<file path="src/rtl/id_exe_pipe_reg_if.sv">
// ID->EXE handshake bus: valid/ready on both sides plus the decoded payload.
// slave = pipeline register side, master = the ID/EXE neighbours side.
interface id_exe_pipe_reg_if #(
  parameter int WORD_LEN     = 32,
  parameter int REG_ADDR_LEN = 5,
  parameter int EXE_CMD_LEN  = 4
);

  logic in_valid;
  logic in_ready;
  logic out_valid;
  logic out_ready;

  logic mem_r_en_in;
  logic mem_w_en_in;
  logic wb_en_in;
  logic br_taken_in;
  logic [EXE_CMD_LEN-1:0]  exe_cmd_in;
  logic [REG_ADDR_LEN-1:0] dest_in;
  logic [REG_ADDR_LEN-1:0] src1_in;
  logic [REG_ADDR_LEN-1:0] src2_in;
  logic [WORD_LEN-1:0]     st_value_in;
  logic [WORD_LEN-1:0]     val1_in;
  logic [WORD_LEN-1:0]     val2_in;
  logic [WORD_LEN-1:0]     pc_in;

  logic mem_r_en;
  logic mem_w_en;
  logic wb_en;
  logic br_taken;
  logic [EXE_CMD_LEN-1:0]  exe_cmd;
  logic [REG_ADDR_LEN-1:0] dest;
  logic [REG_ADDR_LEN-1:0] src1;
  logic [REG_ADDR_LEN-1:0] src2;
  logic [WORD_LEN-1:0]     st_value;
  logic [WORD_LEN-1:0]     val1;
  logic [WORD_LEN-1:0]     val2;
  logic [WORD_LEN-1:0]     pc;

  modport slave (
    input  in_valid,
    output in_ready,
    output out_valid,
    input  out_ready,
    input  mem_r_en_in,
    input  mem_w_en_in,
    input  wb_en_in,
    input  br_taken_in,
    input  exe_cmd_in,
    input  dest_in,
    input  src1_in,
    input  src2_in,
    input  st_value_in,
    input  val1_in,
    input  val2_in,
    input  pc_in,
    output mem_r_en,
    output mem_w_en,
    output wb_en,
    output br_taken,
    output exe_cmd,
    output dest,
    output src1,
    output src2,
    output st_value,
    output val1,
    output val2,
    output pc
  );

  modport master (
    output in_valid,
    input  in_ready,
    input  out_valid,
    output out_ready,
    output mem_r_en_in,
    output mem_w_en_in,
    output wb_en_in,
    output br_taken_in,
    output exe_cmd_in,
    output dest_in,
    output src1_in,
    output src2_in,
    output st_value_in,
    output val1_in,
    output val2_in,
    output pc_in,
    input  mem_r_en,
    input  mem_w_en,
    input  wb_en,
    input  br_taken,
    input  exe_cmd,
    input  dest,
    input  src1,
    input  src2,
    input  st_value,
    input  val1,
    input  val2,
    input  pc
  );

endinterface

</file>
<file path="src/rtl/id_exe_pipe_reg.sv">
// ID->EXE pipeline register: 2-entry skid buffer (M drives EXE, S is skid),
// flush, gated control enables. Ports: clk, rst (async active-low), flush,
// bus (slave), stall_cnt/flush_cnt. Counters need ID_EXE_PERF_CNT_EN.
module id_exe_pipe_reg #(
  parameter int WORD_LEN     = 32,
  parameter int REG_ADDR_LEN = 5,
  parameter int EXE_CMD_LEN  = 4
) (
  input  logic        clk,
  input  logic        rst,
  input  logic        flush,
  id_exe_pipe_reg_if.slave bus,
  output logic [15:0] stall_cnt,
  output logic [15:0] flush_cnt
);

  typedef struct packed {
    logic                    mem_r_en;
    logic                    mem_w_en;
    logic                    wb_en;
    logic                    br_taken;
    logic [EXE_CMD_LEN-1:0]  exe_cmd;
    logic [REG_ADDR_LEN-1:0] dest;
    logic [REG_ADDR_LEN-1:0] src1;
    logic [REG_ADDR_LEN-1:0] src2;
    logic [WORD_LEN-1:0]     st_value;
    logic [WORD_LEN-1:0]     val1;
    logic [WORD_LEN-1:0]     val2;
    logic [WORD_LEN-1:0]     pc;
  } id_ex_t;

  typedef enum logic [1:0] {
    EMPTY = 2'd0,
    ONE   = 2'd1,
    TWO   = 2'd2
  } state_t;

  state_t state_q;
  state_t state_d;

  id_ex_t in_pl;
  id_ex_t m_q;
  id_ex_t s_q;

  logic acc;
  logic deq;
  logic ld_m_in;
  logic ld_m_skid;
  logic ld_s;

  always_comb begin
    in_pl          = '0;
    in_pl.mem_r_en = bus.mem_r_en_in;
    in_pl.mem_w_en = bus.mem_w_en_in;
    in_pl.wb_en    = bus.wb_en_in;
    in_pl.br_taken = bus.br_taken_in;
    in_pl.exe_cmd  = bus.exe_cmd_in;
    in_pl.dest     = bus.dest_in;
    in_pl.src1     = bus.src1_in;
    in_pl.src2     = bus.src2_in;
    in_pl.st_value = bus.st_value_in;
    in_pl.val1     = bus.val1_in;
    in_pl.val2     = bus.val2_in;
    in_pl.pc       = bus.pc_in;
  end

  // Ready depends only on occupancy (and reset), never on out_ready.
  assign bus.out_valid = (state_q != EMPTY);
  assign bus.in_ready  = rst & (state_q != TWO);

  // A flushing cycle neither accepts nor delivers.
  assign acc = bus.in_valid & bus.in_ready & ~flush;
  assign deq = bus.out_valid & bus.out_ready & ~flush;

  always_comb begin
    state_d   = state_q;
    ld_m_in   = 1'b0;
    ld_m_skid = 1'b0;
    ld_s      = 1'b0;
    if (flush) begin
      state_d = EMPTY;
    end else begin
      unique case (state_q)
        EMPTY: begin
          if (acc) begin
            ld_m_in = 1'b1;
            state_d = ONE;
          end
        end
        ONE: begin
          unique case (1'b1)
            acc & deq: begin
              ld_m_in = 1'b1;
            end
            acc & ~deq: begin
              ld_s    = 1'b1;
              state_d = TWO;
            end
            ~acc & deq: begin
              state_d = EMPTY;
            end
            default: begin
              state_d = ONE;
            end
          endcase
        end
        TWO: begin
          if (deq) begin
            ld_m_skid = 1'b1;
            state_d   = ONE;
          end
        end
        default: begin
          state_d = EMPTY;
        end
      endcase
    end
  end

  always_ff @(posedge clk or negedge rst) begin
    if (!rst) begin
      state_q <= EMPTY;
    end else begin
      state_q <= state_d;
    end
  end

  // M is always the older entry; S only ever refills M.
  always_ff @(posedge clk or negedge rst) begin
    if (!rst) begin
      m_q <= '0;
    end else if (ld_m_in) begin
      m_q <= in_pl;
    end else if (ld_m_skid) begin
      m_q <= s_q;
    end
  end

  always_ff @(posedge clk or negedge rst) begin
    if (!rst) begin
      s_q <= '0;
    end else if (ld_s) begin
      s_q <= in_pl;
    end
  end

  // Bubbles must never write memory or the register file.
  assign bus.mem_r_en = m_q.mem_r_en & bus.out_valid;
  assign bus.mem_w_en = m_q.mem_w_en & bus.out_valid;
  assign bus.wb_en    = m_q.wb_en & bus.out_valid;
  assign bus.br_taken = m_q.br_taken & bus.out_valid;
  assign bus.exe_cmd  = m_q.exe_cmd;
  assign bus.dest     = m_q.dest;
  assign bus.src1     = m_q.src1;
  assign bus.src2     = m_q.src2;
  assign bus.st_value = m_q.st_value;
  assign bus.val1     = m_q.val1;
  assign bus.val2     = m_q.val2;
  assign bus.pc       = m_q.pc;

`ifdef ID_EXE_PERF_CNT_EN
  logic [15:0] stall_q;
  logic [15:0] flush_q;
  logic        stall_hit;
  logic        flush_hit;

  assign stall_hit = bus.out_valid & ~bus.out_ready;
  assign flush_hit = flush & bus.out_valid;

  // Both counters saturate instead of wrapping.
  always_ff @(posedge clk or negedge rst) begin
    if (!rst) begin
      stall_q <= '0;
    end else if (stall_hit && stall_q != 16'hFFFF) begin
      stall_q <= stall_q + 16'd1;
    end
  end

  always_ff @(posedge clk or negedge rst) begin
    if (!rst) begin
      flush_q <= '0;
    end else if (flush_hit && flush_q != 16'hFFFF) begin
      flush_q <= flush_q + 16'd1;
    end
  end

  assign stall_cnt = stall_q;
  assign flush_cnt = flush_q;
`else
  assign stall_cnt = 16'h0;
  assign flush_cnt = 16'h0;
`endif

endmodule

</file>
<file path="src/flat_wrapper.sv">
// flat-port wrapper written by rule: the top's interface ports become plain ports
module id_exe_pipe_reg_flat 
#(
  parameter int WORD_LEN     = 32,
  parameter int REG_ADDR_LEN = 5,
  parameter int EXE_CMD_LEN  = 4
)
  (clk, rst, flush, stall_cnt, flush_cnt, bus_in_valid, bus_in_ready, bus_out_valid, bus_out_ready, bus_mem_r_en_in, bus_mem_w_en_in, bus_wb_en_in, bus_br_taken_in, bus_exe_cmd_in, bus_dest_in, bus_src1_in, bus_src2_in, bus_st_value_in, bus_val1_in, bus_val2_in, bus_pc_in, bus_mem_r_en, bus_mem_w_en, bus_wb_en, bus_br_taken, bus_exe_cmd, bus_dest, bus_src1, bus_src2, bus_st_value, bus_val1, bus_val2, bus_pc);
  id_exe_pipe_reg_if #(.WORD_LEN(WORD_LEN), .REG_ADDR_LEN(REG_ADDR_LEN), .EXE_CMD_LEN(EXE_CMD_LEN)) bus_i ();
  input  logic clk;
  input  logic rst;
  input  logic flush;
  output logic [15:0] stall_cnt;
  output logic [15:0] flush_cnt;
  input wire logic [$bits(bus_i.in_valid)-1:0] bus_in_valid;
  output wire logic [$bits(bus_i.in_ready)-1:0] bus_in_ready;
  output wire logic [$bits(bus_i.out_valid)-1:0] bus_out_valid;
  input wire logic [$bits(bus_i.out_ready)-1:0] bus_out_ready;
  input wire logic [$bits(bus_i.mem_r_en_in)-1:0] bus_mem_r_en_in;
  input wire logic [$bits(bus_i.mem_w_en_in)-1:0] bus_mem_w_en_in;
  input wire logic [$bits(bus_i.wb_en_in)-1:0] bus_wb_en_in;
  input wire logic [$bits(bus_i.br_taken_in)-1:0] bus_br_taken_in;
  input wire logic [$bits(bus_i.exe_cmd_in)-1:0] bus_exe_cmd_in;
  input wire logic [$bits(bus_i.dest_in)-1:0] bus_dest_in;
  input wire logic [$bits(bus_i.src1_in)-1:0] bus_src1_in;
  input wire logic [$bits(bus_i.src2_in)-1:0] bus_src2_in;
  input wire logic [$bits(bus_i.st_value_in)-1:0] bus_st_value_in;
  input wire logic [$bits(bus_i.val1_in)-1:0] bus_val1_in;
  input wire logic [$bits(bus_i.val2_in)-1:0] bus_val2_in;
  input wire logic [$bits(bus_i.pc_in)-1:0] bus_pc_in;
  output wire logic [$bits(bus_i.mem_r_en)-1:0] bus_mem_r_en;
  output wire logic [$bits(bus_i.mem_w_en)-1:0] bus_mem_w_en;
  output wire logic [$bits(bus_i.wb_en)-1:0] bus_wb_en;
  output wire logic [$bits(bus_i.br_taken)-1:0] bus_br_taken;
  output wire logic [$bits(bus_i.exe_cmd)-1:0] bus_exe_cmd;
  output wire logic [$bits(bus_i.dest)-1:0] bus_dest;
  output wire logic [$bits(bus_i.src1)-1:0] bus_src1;
  output wire logic [$bits(bus_i.src2)-1:0] bus_src2;
  output wire logic [$bits(bus_i.st_value)-1:0] bus_st_value;
  output wire logic [$bits(bus_i.val1)-1:0] bus_val1;
  output wire logic [$bits(bus_i.val2)-1:0] bus_val2;
  output wire logic [$bits(bus_i.pc)-1:0] bus_pc;
  assign bus_i.in_valid = bus_in_valid;
  assign bus_in_ready = bus_i.in_ready;
  assign bus_out_valid = bus_i.out_valid;
  assign bus_i.out_ready = bus_out_ready;
  assign bus_i.mem_r_en_in = bus_mem_r_en_in;
  assign bus_i.mem_w_en_in = bus_mem_w_en_in;
  assign bus_i.wb_en_in = bus_wb_en_in;
  assign bus_i.br_taken_in = bus_br_taken_in;
  assign bus_i.exe_cmd_in = bus_exe_cmd_in;
  assign bus_i.dest_in = bus_dest_in;
  assign bus_i.src1_in = bus_src1_in;
  assign bus_i.src2_in = bus_src2_in;
  assign bus_i.st_value_in = bus_st_value_in;
  assign bus_i.val1_in = bus_val1_in;
  assign bus_i.val2_in = bus_val2_in;
  assign bus_i.pc_in = bus_pc_in;
  assign bus_mem_r_en = bus_i.mem_r_en;
  assign bus_mem_w_en = bus_i.mem_w_en;
  assign bus_wb_en = bus_i.wb_en;
  assign bus_br_taken = bus_i.br_taken;
  assign bus_exe_cmd = bus_i.exe_cmd;
  assign bus_dest = bus_i.dest;
  assign bus_src1 = bus_i.src1;
  assign bus_src2 = bus_i.src2;
  assign bus_st_value = bus_i.st_value;
  assign bus_val1 = bus_i.val1;
  assign bus_val2 = bus_i.val2;
  assign bus_pc = bus_i.pc;
  id_exe_pipe_reg #(.WORD_LEN(WORD_LEN), .REG_ADDR_LEN(REG_ADDR_LEN), .EXE_CMD_LEN(EXE_CMD_LEN)) u_core (.clk(clk), .rst(rst), .flush(flush), .bus(bus_i), .stall_cnt(stall_cnt), .flush_cnt(flush_cnt));
endmodule
</file>
<file path="config.mk">
export PLATFORM = asap7
export DESIGN_NAME = id_exe_pipe_reg_flat
export DESIGN_NICKNAME = d
export VERILOG_FILES = /design/src/rtl/id_exe_pipe_reg_if.sv /design/src/rtl/id_exe_pipe_reg.sv /design/src/flat_wrapper.sv
export SDC_FILE = /design/constraint.sdc
export NUM_CORES = 1
export LEC_CHECK = 0
export ABC_CLOCK_PERIOD_IN_PS = 340
export BUFFER_PORTS_ARGS = -buffer_cell BUFx4_ASAP7_75t_R
export CORE_ASPECT_RATIO = 0.8
export CORE_MARGIN = 1.2
export CORE_UTILIZATION = 51
export CORNER = WC
export DETAILED_ROUTE_END_ITERATION = 16
export GPL_ROUTABILITY_DRIVEN = 0
export PLACE_DENSITY = 0.79
export SYNTH_ARGS = -nofsm -noshare
export SYNTH_HDL_FRONTEND = slang
export SYNTH_SLANG_ARGS = --single-unit
export TNS_END_PERCENT = 5
</file>
<file path="constraint.sdc">
# times in ps, capacitances in fF
create_clock -name clk -period 340 [get_ports clk]
set_input_delay 51 -clock clk [delete_from_list [all_inputs] [get_ports clk]]
set_output_delay 51 -clock clk [all_outputs]
set_load 1 [all_outputs]
</file>
==> results of run 1 <==
[metrics by stage]
step / power (uW) / worst slack, ps / hold WS [ps] / util (%) / cells
2_1_floorplan: 1540 / -46.0 / 22.8 / - / 1684
3_3_place_gp: 1700 / -60.1 / 98.4 / 60.5 / 1927
3_5_place_dp: 1710 / -62.1 / 98.1 / 60.5 / 1927
4_1_cts: 2340 / -80.8 / 0.368 / 68.3 / 2251
5_1_grt: 2420 / -92.1 / 0.0220 / 68.7 / 2265
6_report: 2350 / -78.6 / 5.10 / 68.7 / 2265
[cells by family after synthesis]
| family | Yosys count | synth area share, % |
|---|---|---|
| compound gates | 305 | 17.0 |
| buf+inv | 419 | 14.2 |
| flops | 304 | 55.2 |
| other cells | 2 | 0.0419 |
| simple gates | 320 | 13.6 |
[placed cells by master, fill, tap and decap left out, drive strengths merged]
cell type  instances
AO21             152
DFFASRHQN        304
INV              158
BUF              710
OR2                1
NOR2             308
TIELO             32
AO221            151
OR4                2
AND3               4
AND4               2
TIEHI            304
NAND2              1
OA21               2
AND2               2
[sequential cells by signal (all words and copies together) (netlist names)]
signal and cells:
u_core.bus.dest 5, u_core.bus.exe_cmd 4, u_core.bus.pc 32, u_core.bus.src1 5
u_core.bus.src2 5, u_core.bus.st_value 32, u_core.bus.val1 32, u_core.bus.val2 32
u_core.m_q 4, u_core.s_q 151, u_core.state_q 2
[worst reg2reg max path: stages, from the launching register on]
cell,delay (ps)
DFFASRHQNx1,105
INVx2,21
BUFx3,31
OR4x1,62
BUFx6f,47
BUFx6f,52
NOR2x1,31
AO221x1,34
[how the worst max path moves through the flow]
| stage | start | slack [ps] | end | cells past startpoint |
|---|---|---|---|---|
| final | u_core.state_q[0]$_DFFE_PN0P_ | -79 | u_core.bus.src2[3]$_DFFE_PN0P_ | 7 |
| after CTS | u_core.state_q[0]$_DFFE_PN0P_ | -81 | bus_wb_en | 4 |
| after detailed placement | u_core.state_q[0]$_DFFE_PN0P_ | -62 | u_core.bus.pc[13]$_DFFE_PN0P_ | 5 |
| after global placement | u_core.state_q[0]$_DFFE_PN0P_ | -60 | u_core.bus.pc[13]$_DFFE_PN0P_ | 5 |
| after global routing | u_core.state_q[0]$_DFFE_PN0P_ | -92 | bus_wb_en | 4 |
| after floorplan | u_core.state_q[1]$_DFFE_PN0P_ | -46 | u_core.bus.pc[0]$_DFFE_PN0P_ | 6 |
[synthesized netlist by cell type (all sizes together)]
cell type,instances
AND3,4
OR4,2
OA21,2
AND2,2
NOR2,308
TIELO,1
NAND2,1
DFFASRHQN,304
AO21,152
AO221,151
INV,157
BUF,262
OR2,1
TIEHI,1
AND4,2
[what timing repair did]
action                                  in CTS  in global routing
pin swaps                                   65                  5
gates cloned                                 2                  0
hold buffers                               292                 13
setup buffers                                3                  1
endpoints found under the hold margin      328                 15
resized for setup                           65                 38
endpoints found under the setup margin     307                340
[layout make-up]
class                      count  area (sq um)  area share (%)
multi-input combinational    625          64.3            23.3
timing repair buffer         684          64.5            23.3
tap                          132          3.85            1.39
clock buffer                  26          6.60            2.39
tie                          336          14.7            5.32
sequential                   304           115            41.7
inverter                     157          7.14            2.58
clock inverter                 1        0.0729          0.0264
[power by group through the flow]
stage                     clock [uW]  combinational, uW  sequential (uW)
after floorplan                    0                423             1110
after global placement             0                575             1120
after detailed placement           0                583             1130
after CTS                        590                636             1110
after global routing             613                679             1130
final                            585                647             1120
[routing by layer]
layer | share of wire [%] | wire length, um | GRT usage (%)
M7 | 0 | 0 | 0
M3 | 51 | 2540 | 24.4
M2 | 28 | 1410 | 25.1
M4 | 15 | 766 | 2.89
M6 | 0 | 0 | 0
M5 | 6.1 | 307 | 3.70
==> impl_metrics.toml, run 1 <==
[floorplan]
start_util_pct = 51.9
placementRows = 66
die_height_um = 20.5
die_area_sq_um = 513
core_area_sq_um = 402
fp.dieW_um = 25.0
io_pins = 341

[detailed_routing]
routed_via_density = 6.90
detail_route.wl_per_cell_um = 2.22
drt_iter0_drc = 763
wl_um = 5020
first_pass_iters = 5
vias = 15636
drc = 0
drt.antenna.violating_nets = 0

[setup_path]
rr_startpoint = "u_core.state_q[0]$_DFFE_PN0P_"
endpoint_kind = "register"
r2r_cells = 7
crit_path_start_kind = "register"
path_max_fanout = 18
cp_slowest_cell = "DFFASRHQNx1"
r2r_end = "u_core.bus.src2[3]$_DFFE_PN0P_"
worstPathCellList = "INVx2 > BUFx3 > OR4x1 > BUFx6f > BUFx6f > NOR2x1 > AO221x1"
crit_required_ps = 425
critPathTopFamily = "buffers and inverters"
path_buf_inv = 4
r2r_setup_slack_ps = -79
cp.arrival_ps = 504
max_stage_delay_ps = 105
crit_type = "register to register"
path_common_cell = "BUFx6f"

[sta]
hold_viol_final = 0
timing.setup.tns_ps = -16623
fin_crit_sh_pct = 123
tightest_slew_ps = 266
max_freq_mhz = 2390
maxSlewHeadroom_pct = 17.0
slew_viol_final = 0
finClkSkew_ps = 9.59
fin_ws_ps = -78.6
period_minus_slack_ps = 419
rsz0062_at_grt = "yes"
setup_violations = 308

[clock_network]
clkLatencyLatePin_ps = 120
clock-sinks = 304
clk_pin_slew_ps = 26
h-tree-depth = 1
cts_tree = "done"
cts_buffers = 17
clock_path_buffers = 3
cts_root_buf = "BUFx8"

[power]
clkPwrFrac_pct = 24.9
internal-power_uw = 1690
p_per_area_nw_per_um2 = 8500
p_leak_uw = 2.87
pwr-share-comb_pct = 27.5
vdd_drop_max_mv = 4.00
power_frac_seq_pct = 47.6
swShare_pct = 27.9
p_switching_uw = 656

[grt]
grt_pass1_wl_um = 7620
track_usage_pct = 11.5
grt_pass1_vias = 14515
grt_start_max_net_pins = 84
grt_overflow_total = 0

[layout]
drive_above_1_share_pct = 34.9
final_cell_area_sq_um = 276
antennaDiodeCount = 0
area_growth_pct = 32.4
nets = 2281
fill_cells = 1643

[logic_synthesis]
ys_warn_count = 1
synth-seq-cells = 304
netlist_top_cells_area = "DFFASRHQNx1 (55%), NOR2x1 (13%), AO221x1 (11%)"
yosysTopAreaCellShare_pct = 55.2
syn_area_sq_um = 209
syn_area_per_cell_sq_um = 0.155
synth_top_cell_by_area = "DFFASRHQNx1"
seq_area_frac_synth_pct = 55.2
ys_types = 20
syn_inst = 1350

[place]
io_buffers = 308
placed_cell_area_sq_um = 243
hpwl_um = 3280

[hold_path]
whs_endpoint = "u_core.bus.st_value[17]$_DFFE_PN0P_"
hold_path_class = "input port to register"
whs_path_depth = 3
hold_start = "bus_st_value_in[17]"

[status]
violations = "setup timing"
outcome = "finished, violations left"

[job]
drv_cap = 0
(Power assumes the default switching activity.)
==> run 2: changes to the inputs <==
--- a/config.mk
+++ b/config.mk
@@ -5,11 +5,12 @@
 export SDC_FILE = /design/constraint.sdc
 export NUM_CORES = 1
 export LEC_CHECK = 0
+export ABC_AREA = 1
 export ABC_CLOCK_PERIOD_IN_PS = 340
 export BUFFER_PORTS_ARGS = -buffer_cell BUFx4_ASAP7_75t_R
 export CORE_ASPECT_RATIO = 0.8
 export CORE_MARGIN = 1.2
-export CORE_UTILIZATION = 51
+export CORE_UTILIZATION = 52
 export CORNER = WC
 export DETAILED_ROUTE_END_ITERATION = 16
 export GPL_ROUTABILITY_DRIVEN = 0
==> run 2 against run 1 <==
The run still ends with setup timing unresolved. Register-to-register slack worse by 13 ps. Worst hold slack better by 11 ps. Fmax shrank 2.9%. Flip-flop and latch count did not move. Routed wire length grew 19%. Design area is 23% higher. First-iteration DRC count is 43% lower. Synthesized cell count increased by 48%. Power up 6.7%. Utilization rose by 2.0 points. Critical path depth rose by 4.
==> impl_metrics.toml, run 2 <==
[status]
outcome = "finished, violations left"
violations = "setup timing"

[power]
p_per_area_nw_per_um2 = 7400
clkPwrFrac_pct = 25.3
power_frac_seq_pct = 38.7
power_uw = 2510
pwr-share-comb_pct = 35.9
p_leak_uw = 3.75
internal-power_uw = 1670
vdd_drop_max_mv = 3.53
p_switching_uw = 833
swShare_pct = 33.2

[setup_path]
crit_type = "register to register"
critPathTopFamily = "buffers and inverters"
cp_slowest_cell = "DFFASRHQNx1"
rr_startpoint = "u_core.state_q[1]$_DFFE_PN0P_"
worstPathCellList = "BUFx6f > INVx5 > AOI21x1 > NAND2x1 > NOR2x1 > AOI21x1 > BUFx6f > BUFx6f > BUFx12f > NAND2x1 > NAND2x1"
endpoint_kind = "register"
r2r_end = "u_core.bus.val1[28]$_DFFE_PN0P_"
crit_start = "u_core.state_q[1]$_DFFE_PN0P_"
path_buf_inv = 5
cp.depth = 11
critPathCapture = "u_core.bus.val1[28]$_DFFE_PN0P_"
crit_path_start_kind = "register"
crit_required_ps = 428
path_max_fanout = 13
r2r_cells = 11
r2r_setup_slack_ps = -91
cp.arrival_ps = 519
max_stage_delay_ps = 94

[sta]
setup_violations = 310
fin_crit_sh_pct = 127
period_minus_slack_ps = 431
max_freq_mhz = 2320
rsz0062_at_grt = "yes"
hold_viol_final = 0
whs_ps = 16.0
maxSlewHeadroom_pct = 5.12
tightest_slew_ps = 304
slew_viol_final = 0
finClkSkew_ps = 11.2
fin_ws_ps = -91.1

[place]
dp.cells = 2617
hpwl_um = 4160
place_ws_ps = -93.3
io_buffers = 308

[layout]
layout_commonest_cell = "INVx1"
multi_input_comb_area_sq_um = 97.6
largest_register_ffs = 151
finalNonFillerCells = 2972
seq_area_sq_um = 115
nets = 2972
fill_cells = 2085
top_register = "u_core.s_q"
antennaDiodeCount = 0
area_growth_pct = 33.5
drive_above_1_share_pct = 32.2
post-route-util_pct = 70.8
mostFrequentLayoutCells = "INVx1 (361), BUFx2 (333), OAI21x1 (304), DFFASRHQNx1 (304), TIEHIx1 (304)"

[detailed_routing]
wl_um = 5980
first_pass_iters = 4
detail_route.wl_per_cell_um = 2.01
drc = 0
drt_iter0_drc = 435
routed_via_density = 6.48
vias = 19271
drt.antenna.violating_nets = 0

[floorplan]
placementRows = 72
core_area_sq_um = 479
fp.dieW_um = 27.1
start_util_pct = 53.0
die_height_um = 22.2
die_area_sq_um = 600
io_pins = 341

[grt]
grt_overflow_total = 0
busiest_layer = "M2"
grt_use_m2_pct = 28.1
grt_start_max_net_pins = 85
m4_usage_pct = 2.97
grt_pass1_vias = 18692
grt.m3_usage_pct = 24.9
track_usage_pct = 11.9
grt_pass1_wl_um = 9490

[clock_network]
clkLatencyLatePin_ps = 125
cts_buffers = 18
clock_path_buffers = 3
clk_pin_slew_ps = 26
h-tree-depth = 1
cts_root_buf = "BUFx8"
clock-sinks = 304
cts_tree = "done"

[logic_synthesis]
synth-seq-cells = 304
synth_top_cell_by_area = "DFFASRHQNx1"
synthArstFlopShare_pct = 100
netlist_top_cells_area = "DFFASRHQNx1 (45%), OAI21x1 (14%), NAND2x1 (11%)"
syn_inst = 1999
ys_warn_count = 1
syn_area_sq_um = 254
synth.most_common_cell = "INVx1"
synth_top_flop_cell = "DFFASRHQNx1"
syn_area_per_cell_sq_um = 0.127
ys_types = 20
seq_area_frac_synth_pct = 45.4
yosysTopAreaCellShare_pct = 45.4
synth_commonest_cells = "INVx1 (459), NAND2x1 (306), DFFASRHQNx1 (304), OAI21x1 (304), BUFx2 (272)"

[job]
drv_cap = 0

[hold_path]
hold_path_class = "input port to register"
[run 2: cell count changes after synthesis, sizes merged, moves of 5 or more]
cell   change
AO221    -151
BUF       +32
NAND2    +305
NOR2     -301
AND3     +149
NAND3      +5
INV      +304
OAI21    +304
AO21     -152
AOI21    +155
[run 2: cell type report]
class	count	share of cell area (%)
flip-flops and latches	304	34.0
tie cells	336	4.34
repair buffers	757	23.0
clock buffers	29	2.13
well taps	144	1.24
multi-input cells	938	28.8
inverters	461	6.42
clock inverters	3	0.0689
[run 2: per-layer routing]
layer / routed length [um] / vias to the layer above
M7: 0 / -
M6: 0 / 0
M5: 232 / 2
M4: 780 / 246
M3: 2970 / 1483
M2: 2000 / 10369
M1: - / 7171
[run 2: power by group through the flow]
| stage | logic [uW] | registers (uW) | clock network [uW] |
|---|---|---|---|
| detailed placement | 810 | 973 | 0 |
| floorplan | 609 | 966 | 0 |
| CTS | 876 | 964 | 640 |
| finish | 901 | 971 | 636 |
| global route | 952 | 978 | 666 |
| global placement | 798 | 971 | 0 |
[run 2: worst min-delay path: stages]
cell and delay (ps):
BUFx2 23, BUFx4 37, BUFx2 31, INVx1 14, OAI21x1 13
[run 2: kinds of logic after synthesis]
logic type | Yosys count | share of synthesized area [%]
other cells | 2 | 0.0345
compound gates | 461 | 21.2
flops | 304 | 45.4
buf+inv | 755 | 16.7
simple gates | 477 | 16.6
[run 2: worst min-delay path by stage]
stage | startpoint | to | slack [ps] | depth (start not counted)
after detailed placement | u_core.s_q[71]$_DFFE_PN0P_ | u_core.s_q[71]$_DFFE_PN0P_ | 95 | 3
after floorplan | rst | u_core.bus.dest[0]$_DFFE_PN0P_ | 23 | 0
after global routing | bus_st_value_in[12] | u_core.bus.st_value[12]$_DFFE_PN0P_ | 11 | 5
after CTS | bus_st_value_in[3] | u_core.s_q[99]$_DFFE_PN0P_ | 13 | 5
final | bus_st_value_in[3] | u_core.s_q[99]$_DFFE_PN0P_ | 16 | 5
after global placement | u_core.s_q[11]$_DFFE_PN0P_ | u_core.s_q[11]$_DFFE_PN0P_ | 94 | 3
[run 2: stage by stage]
stage	cell area [sq um]	setup TNS, ps
2_1_floorplan	270	-21370
3_3_place_gp	298	-22293
3_5_place_dp	298	-24300
4_1_cts	334	-22287
5_1_grt	339	-27649
6_report	339	-23251
[run 2: timing repair]
| action | 4_1_cts | 5_1_grt |
|---|---|---|
| pin swaps | 38 | 15 |
| hold buffers | 307 | 0 |
| endpoints found under the hold margin | 314 | 0 |
| cloned | 4 | 1 |
| gates resized for setup | 129 | 203 |
| setup endpoints to repair | 348 | 447 |
| setup buffers | 5 | 6 |
==> run 3: changes to the inputs <==
--- a/config.mk
+++ b/config.mk
@@ -6,15 +6,16 @@
 export NUM_CORES = 1
 export LEC_CHECK = 0
 export ABC_AREA = 1
-export ABC_CLOCK_PERIOD_IN_PS = 340
+export ABC_CLOCK_PERIOD_IN_PS = 520
 export BUFFER_PORTS_ARGS = -buffer_cell BUFx4_ASAP7_75t_R
 export CORE_ASPECT_RATIO = 0.8
 export CORE_MARGIN = 1.2
-export CORE_UTILIZATION = 52
+export CORE_UTILIZATION = 62
 export CORNER = WC
 export DETAILED_ROUTE_END_ITERATION = 16
 export GPL_ROUTABILITY_DRIVEN = 0
-export PLACE_DENSITY = 0.79
+export PLACE_DENSITY = 0.88
+export SLEW_MARGIN = 30
 export SYNTH_ARGS = -nofsm -noshare
 export SYNTH_HDL_FRONTEND = slang
 export SYNTH_SLANG_ARGS = --single-unit
==> constraint.sdc (replaced) <==
# times in ps, capacitances in fF
create_clock -name clk -period 520 [get_ports clk]
set_input_delay 0 -clock clk [delete_from_list [all_inputs] [get_ports clk]]
set_output_delay 0 -clock clk [all_outputs]
set_load 1 [all_outputs]
==> run 3 against run 2 <==
The run ends with hold timing unresolved. Sequential power decreased by 35%. Largest cell class unchanged. Worst setup slack improved by 92 ps. Power decreased by 34%. Largest power group is now combinational cells. Via count increased by 19%.
==> impl_metrics.toml, run 3 (same netlist as run 2, synthesis figures left out) <==
[job]
drv_cap = 0

[clock_network]
h-tree-depth = 1
clk_pin_slew_ps = 26
cts_root_buf = "BUFx8"
clock-sinks = 304
cts_tree = "done"
cts_buffers = 17
clkLatencyLatePin_ps = 124
clock_path_buffers = 3

[power]
p_per_area_nw_per_um2 = 4720
vdd_drop_max_mv = 2.69
p_leak_uw = 3.64

[setup_path]
path_buf_inv = 6
endpoint_kind = "register"
r2r_setup_slack_ps = 0.5
worstPathCellList = "BUFx6f > BUFx2 > AOI211x1 > BUFx5 > BUFx6f > AND3x1 > AOI21x1 > BUFx2 > NAND2x1 > BUFx2"
max_stage_delay_ps = 95
cp_slowest_cell = "DFFASRHQNx1"
crit_required_ps = 610
crit_type = "register to register"
path_max_fanout = 31
path_common_cell = "BUFx2"
critPathTopFamily = "buffers and inverters"
cp.arrival_ps = 610
crit_path_start_kind = "register"

[hold_path]
hold_path_class = "input port to register"

[detailed_routing]
routed_via_density = 6.91
wl_um = 7910
drt.antenna.violating_nets = 0
first_pass_iters = 4
drc = 0
drt_iter0_drc = 486
detail_route.wl_per_cell_um = 2.39
vias = 22921

[layout]
top_register = "u_core.s_q"
layout_commonest_cell = "BUFx2"
mostFrequentLayoutCells = "BUFx2 (758), INVx1 (458), BUFx4 (308)"
area_growth_pct = 38.5
nets = 3333
antennaDiodeCount = 0
fill_cells = 1120
drive_above_1_share_pct = 36.2
post-route-util_pct = 87.5
largest_register_ffs = 151
finalNonFillerCells = 3316

[sta]
slew_viol_final = 0
tightest_slew_ps = 233
whs_ps = -0.782
fin_crit_sh_pct = 99.9
hold_viol_final = 2
setup_violations = 0
finClkSkew_ps = 11.7
maxSlewHeadroom_pct = 27.2
max_freq_mhz = 1920
period_minus_slack_ps = 520
timing.setup.tns_ps = 0

[floorplan]
die_area_sq_um = 513
die_height_um = 20.5
placementRows = 66
fp.dieW_um = 25.0
start_util_pct = 63.2
core_area_sq_um = 401
io_pins = 341

[grt]
track_usage_pct = 15.7
grt_overflow_total = 0
grt_pass1_vias = 19805
grt_pass1_wl_um = 10400
grt_start_max_net_pins = 71

[place]
dp.cells = 2536
io_buffers = 308
hpwl_um = 3870

[status]
outcome = "finished, violations left"
violations = "hold timing"
-- run 3: cell count changes in the layout (fill, tap and decap cells not counted), moves of 5 or more --
cell / before / now
NAND2x2: 10 / 0
NAND2x1: 296 / 306
BUFx4: 182 / 308
INVx2: 97 / 1
INVx1: 361 / 458
BUFx2: 333 / 758
BUFx12f: 34 / 2
BUFx6f: 61 / 27
AND3x4: 5 / 0
BUFx4f: 121 / 0
AND3x1: 147 / 153
BUFx3: 20 / 9
-- run 3: cell type report --
cell class                      instances  area [sq um]  area share [%]
Sequential cell                       304           115            32.8
Tap cell                              132          3.85            1.10
Clock buffer                           23          5.92            1.69
Tie cell                              336          14.7            4.19
Inverter                              461          20.3            5.77
Clock inverter                          3         0.233          0.0664
Timing Repair Buffer                 1119          95.0            27.0
Multi-Input combinational cell        938          96.0            27.3
-- run 3: worst register-to-register path, stage by stage (launching register included) --
cell and delay (ps):
DFFASRHQNx1 95, BUFx6f 42, BUFx2 37, AOI211x1 29
BUFx5 60, BUFx6f 63, AND3x1 64, AOI21x1 17
BUFx2 33, NAND2x1 16, BUFx2 31
-- run 3: where the power goes --
group          switching, uW  leakage [uW]  internal (uW)
Clock                    187         0.129            187
Combinational            347          2.84            299
Sequential              40.8         0.665            593
-- run 3: repair_timing --
item | CTS | global route
setup buffers | 0 | 1
hold buffers | 513 | 235
endpoints found under the setup margin | 0 | 87
endpoints found under the hold margin | 480 | 169
-- run 3: per-layer routing --
metal	track usage, %	wire length [um]
M2	33.1	1950
M3	35.3	4250
M4	3.97	1270
M5	3.81	442
M6	0	1
M7	0	3
-- run 3: path summary, 6_finish.rpt --
check,cells past startpoint,startpoint,endpoint
worst max-delay path,10,u_core.state_q[1]$_DFFE_PN0P_,u_core.bus.val1[13]$_DFFE_PN0P_
worst min-delay path,6,bus_pc_in[13],u_core.bus.pc[13]$_DFFE_PN0P_
worst max register to register,10,u_core.state_q[1]$_DFFE_PN0P_,u_core.bus.val1[13]$_DFFE_PN0P_
worst min register to register,3,u_core.s_q[145]$_DFFE_PN0P_,u_core.s_q[145]$_DFFE_PN0P_
max in group asynchronous,10,rst,u_core.bus.dest[3]$_DFFE_PN0P_
min in group asynchronous,6,rst,u_core.s_q[120]$_DFFE_PN0P_
-- run 3: metrics by stage --
step                total power [uW]  setup WS [ps]  cell area [sq um]
finish                          1660          0.450                351
global route                    1700          -5.27                351
CTS                             1580           5.56                332
detailed placement              1160           15.7                289
global placement                1140           37.6                288
floorplan                       1030           68.9                268
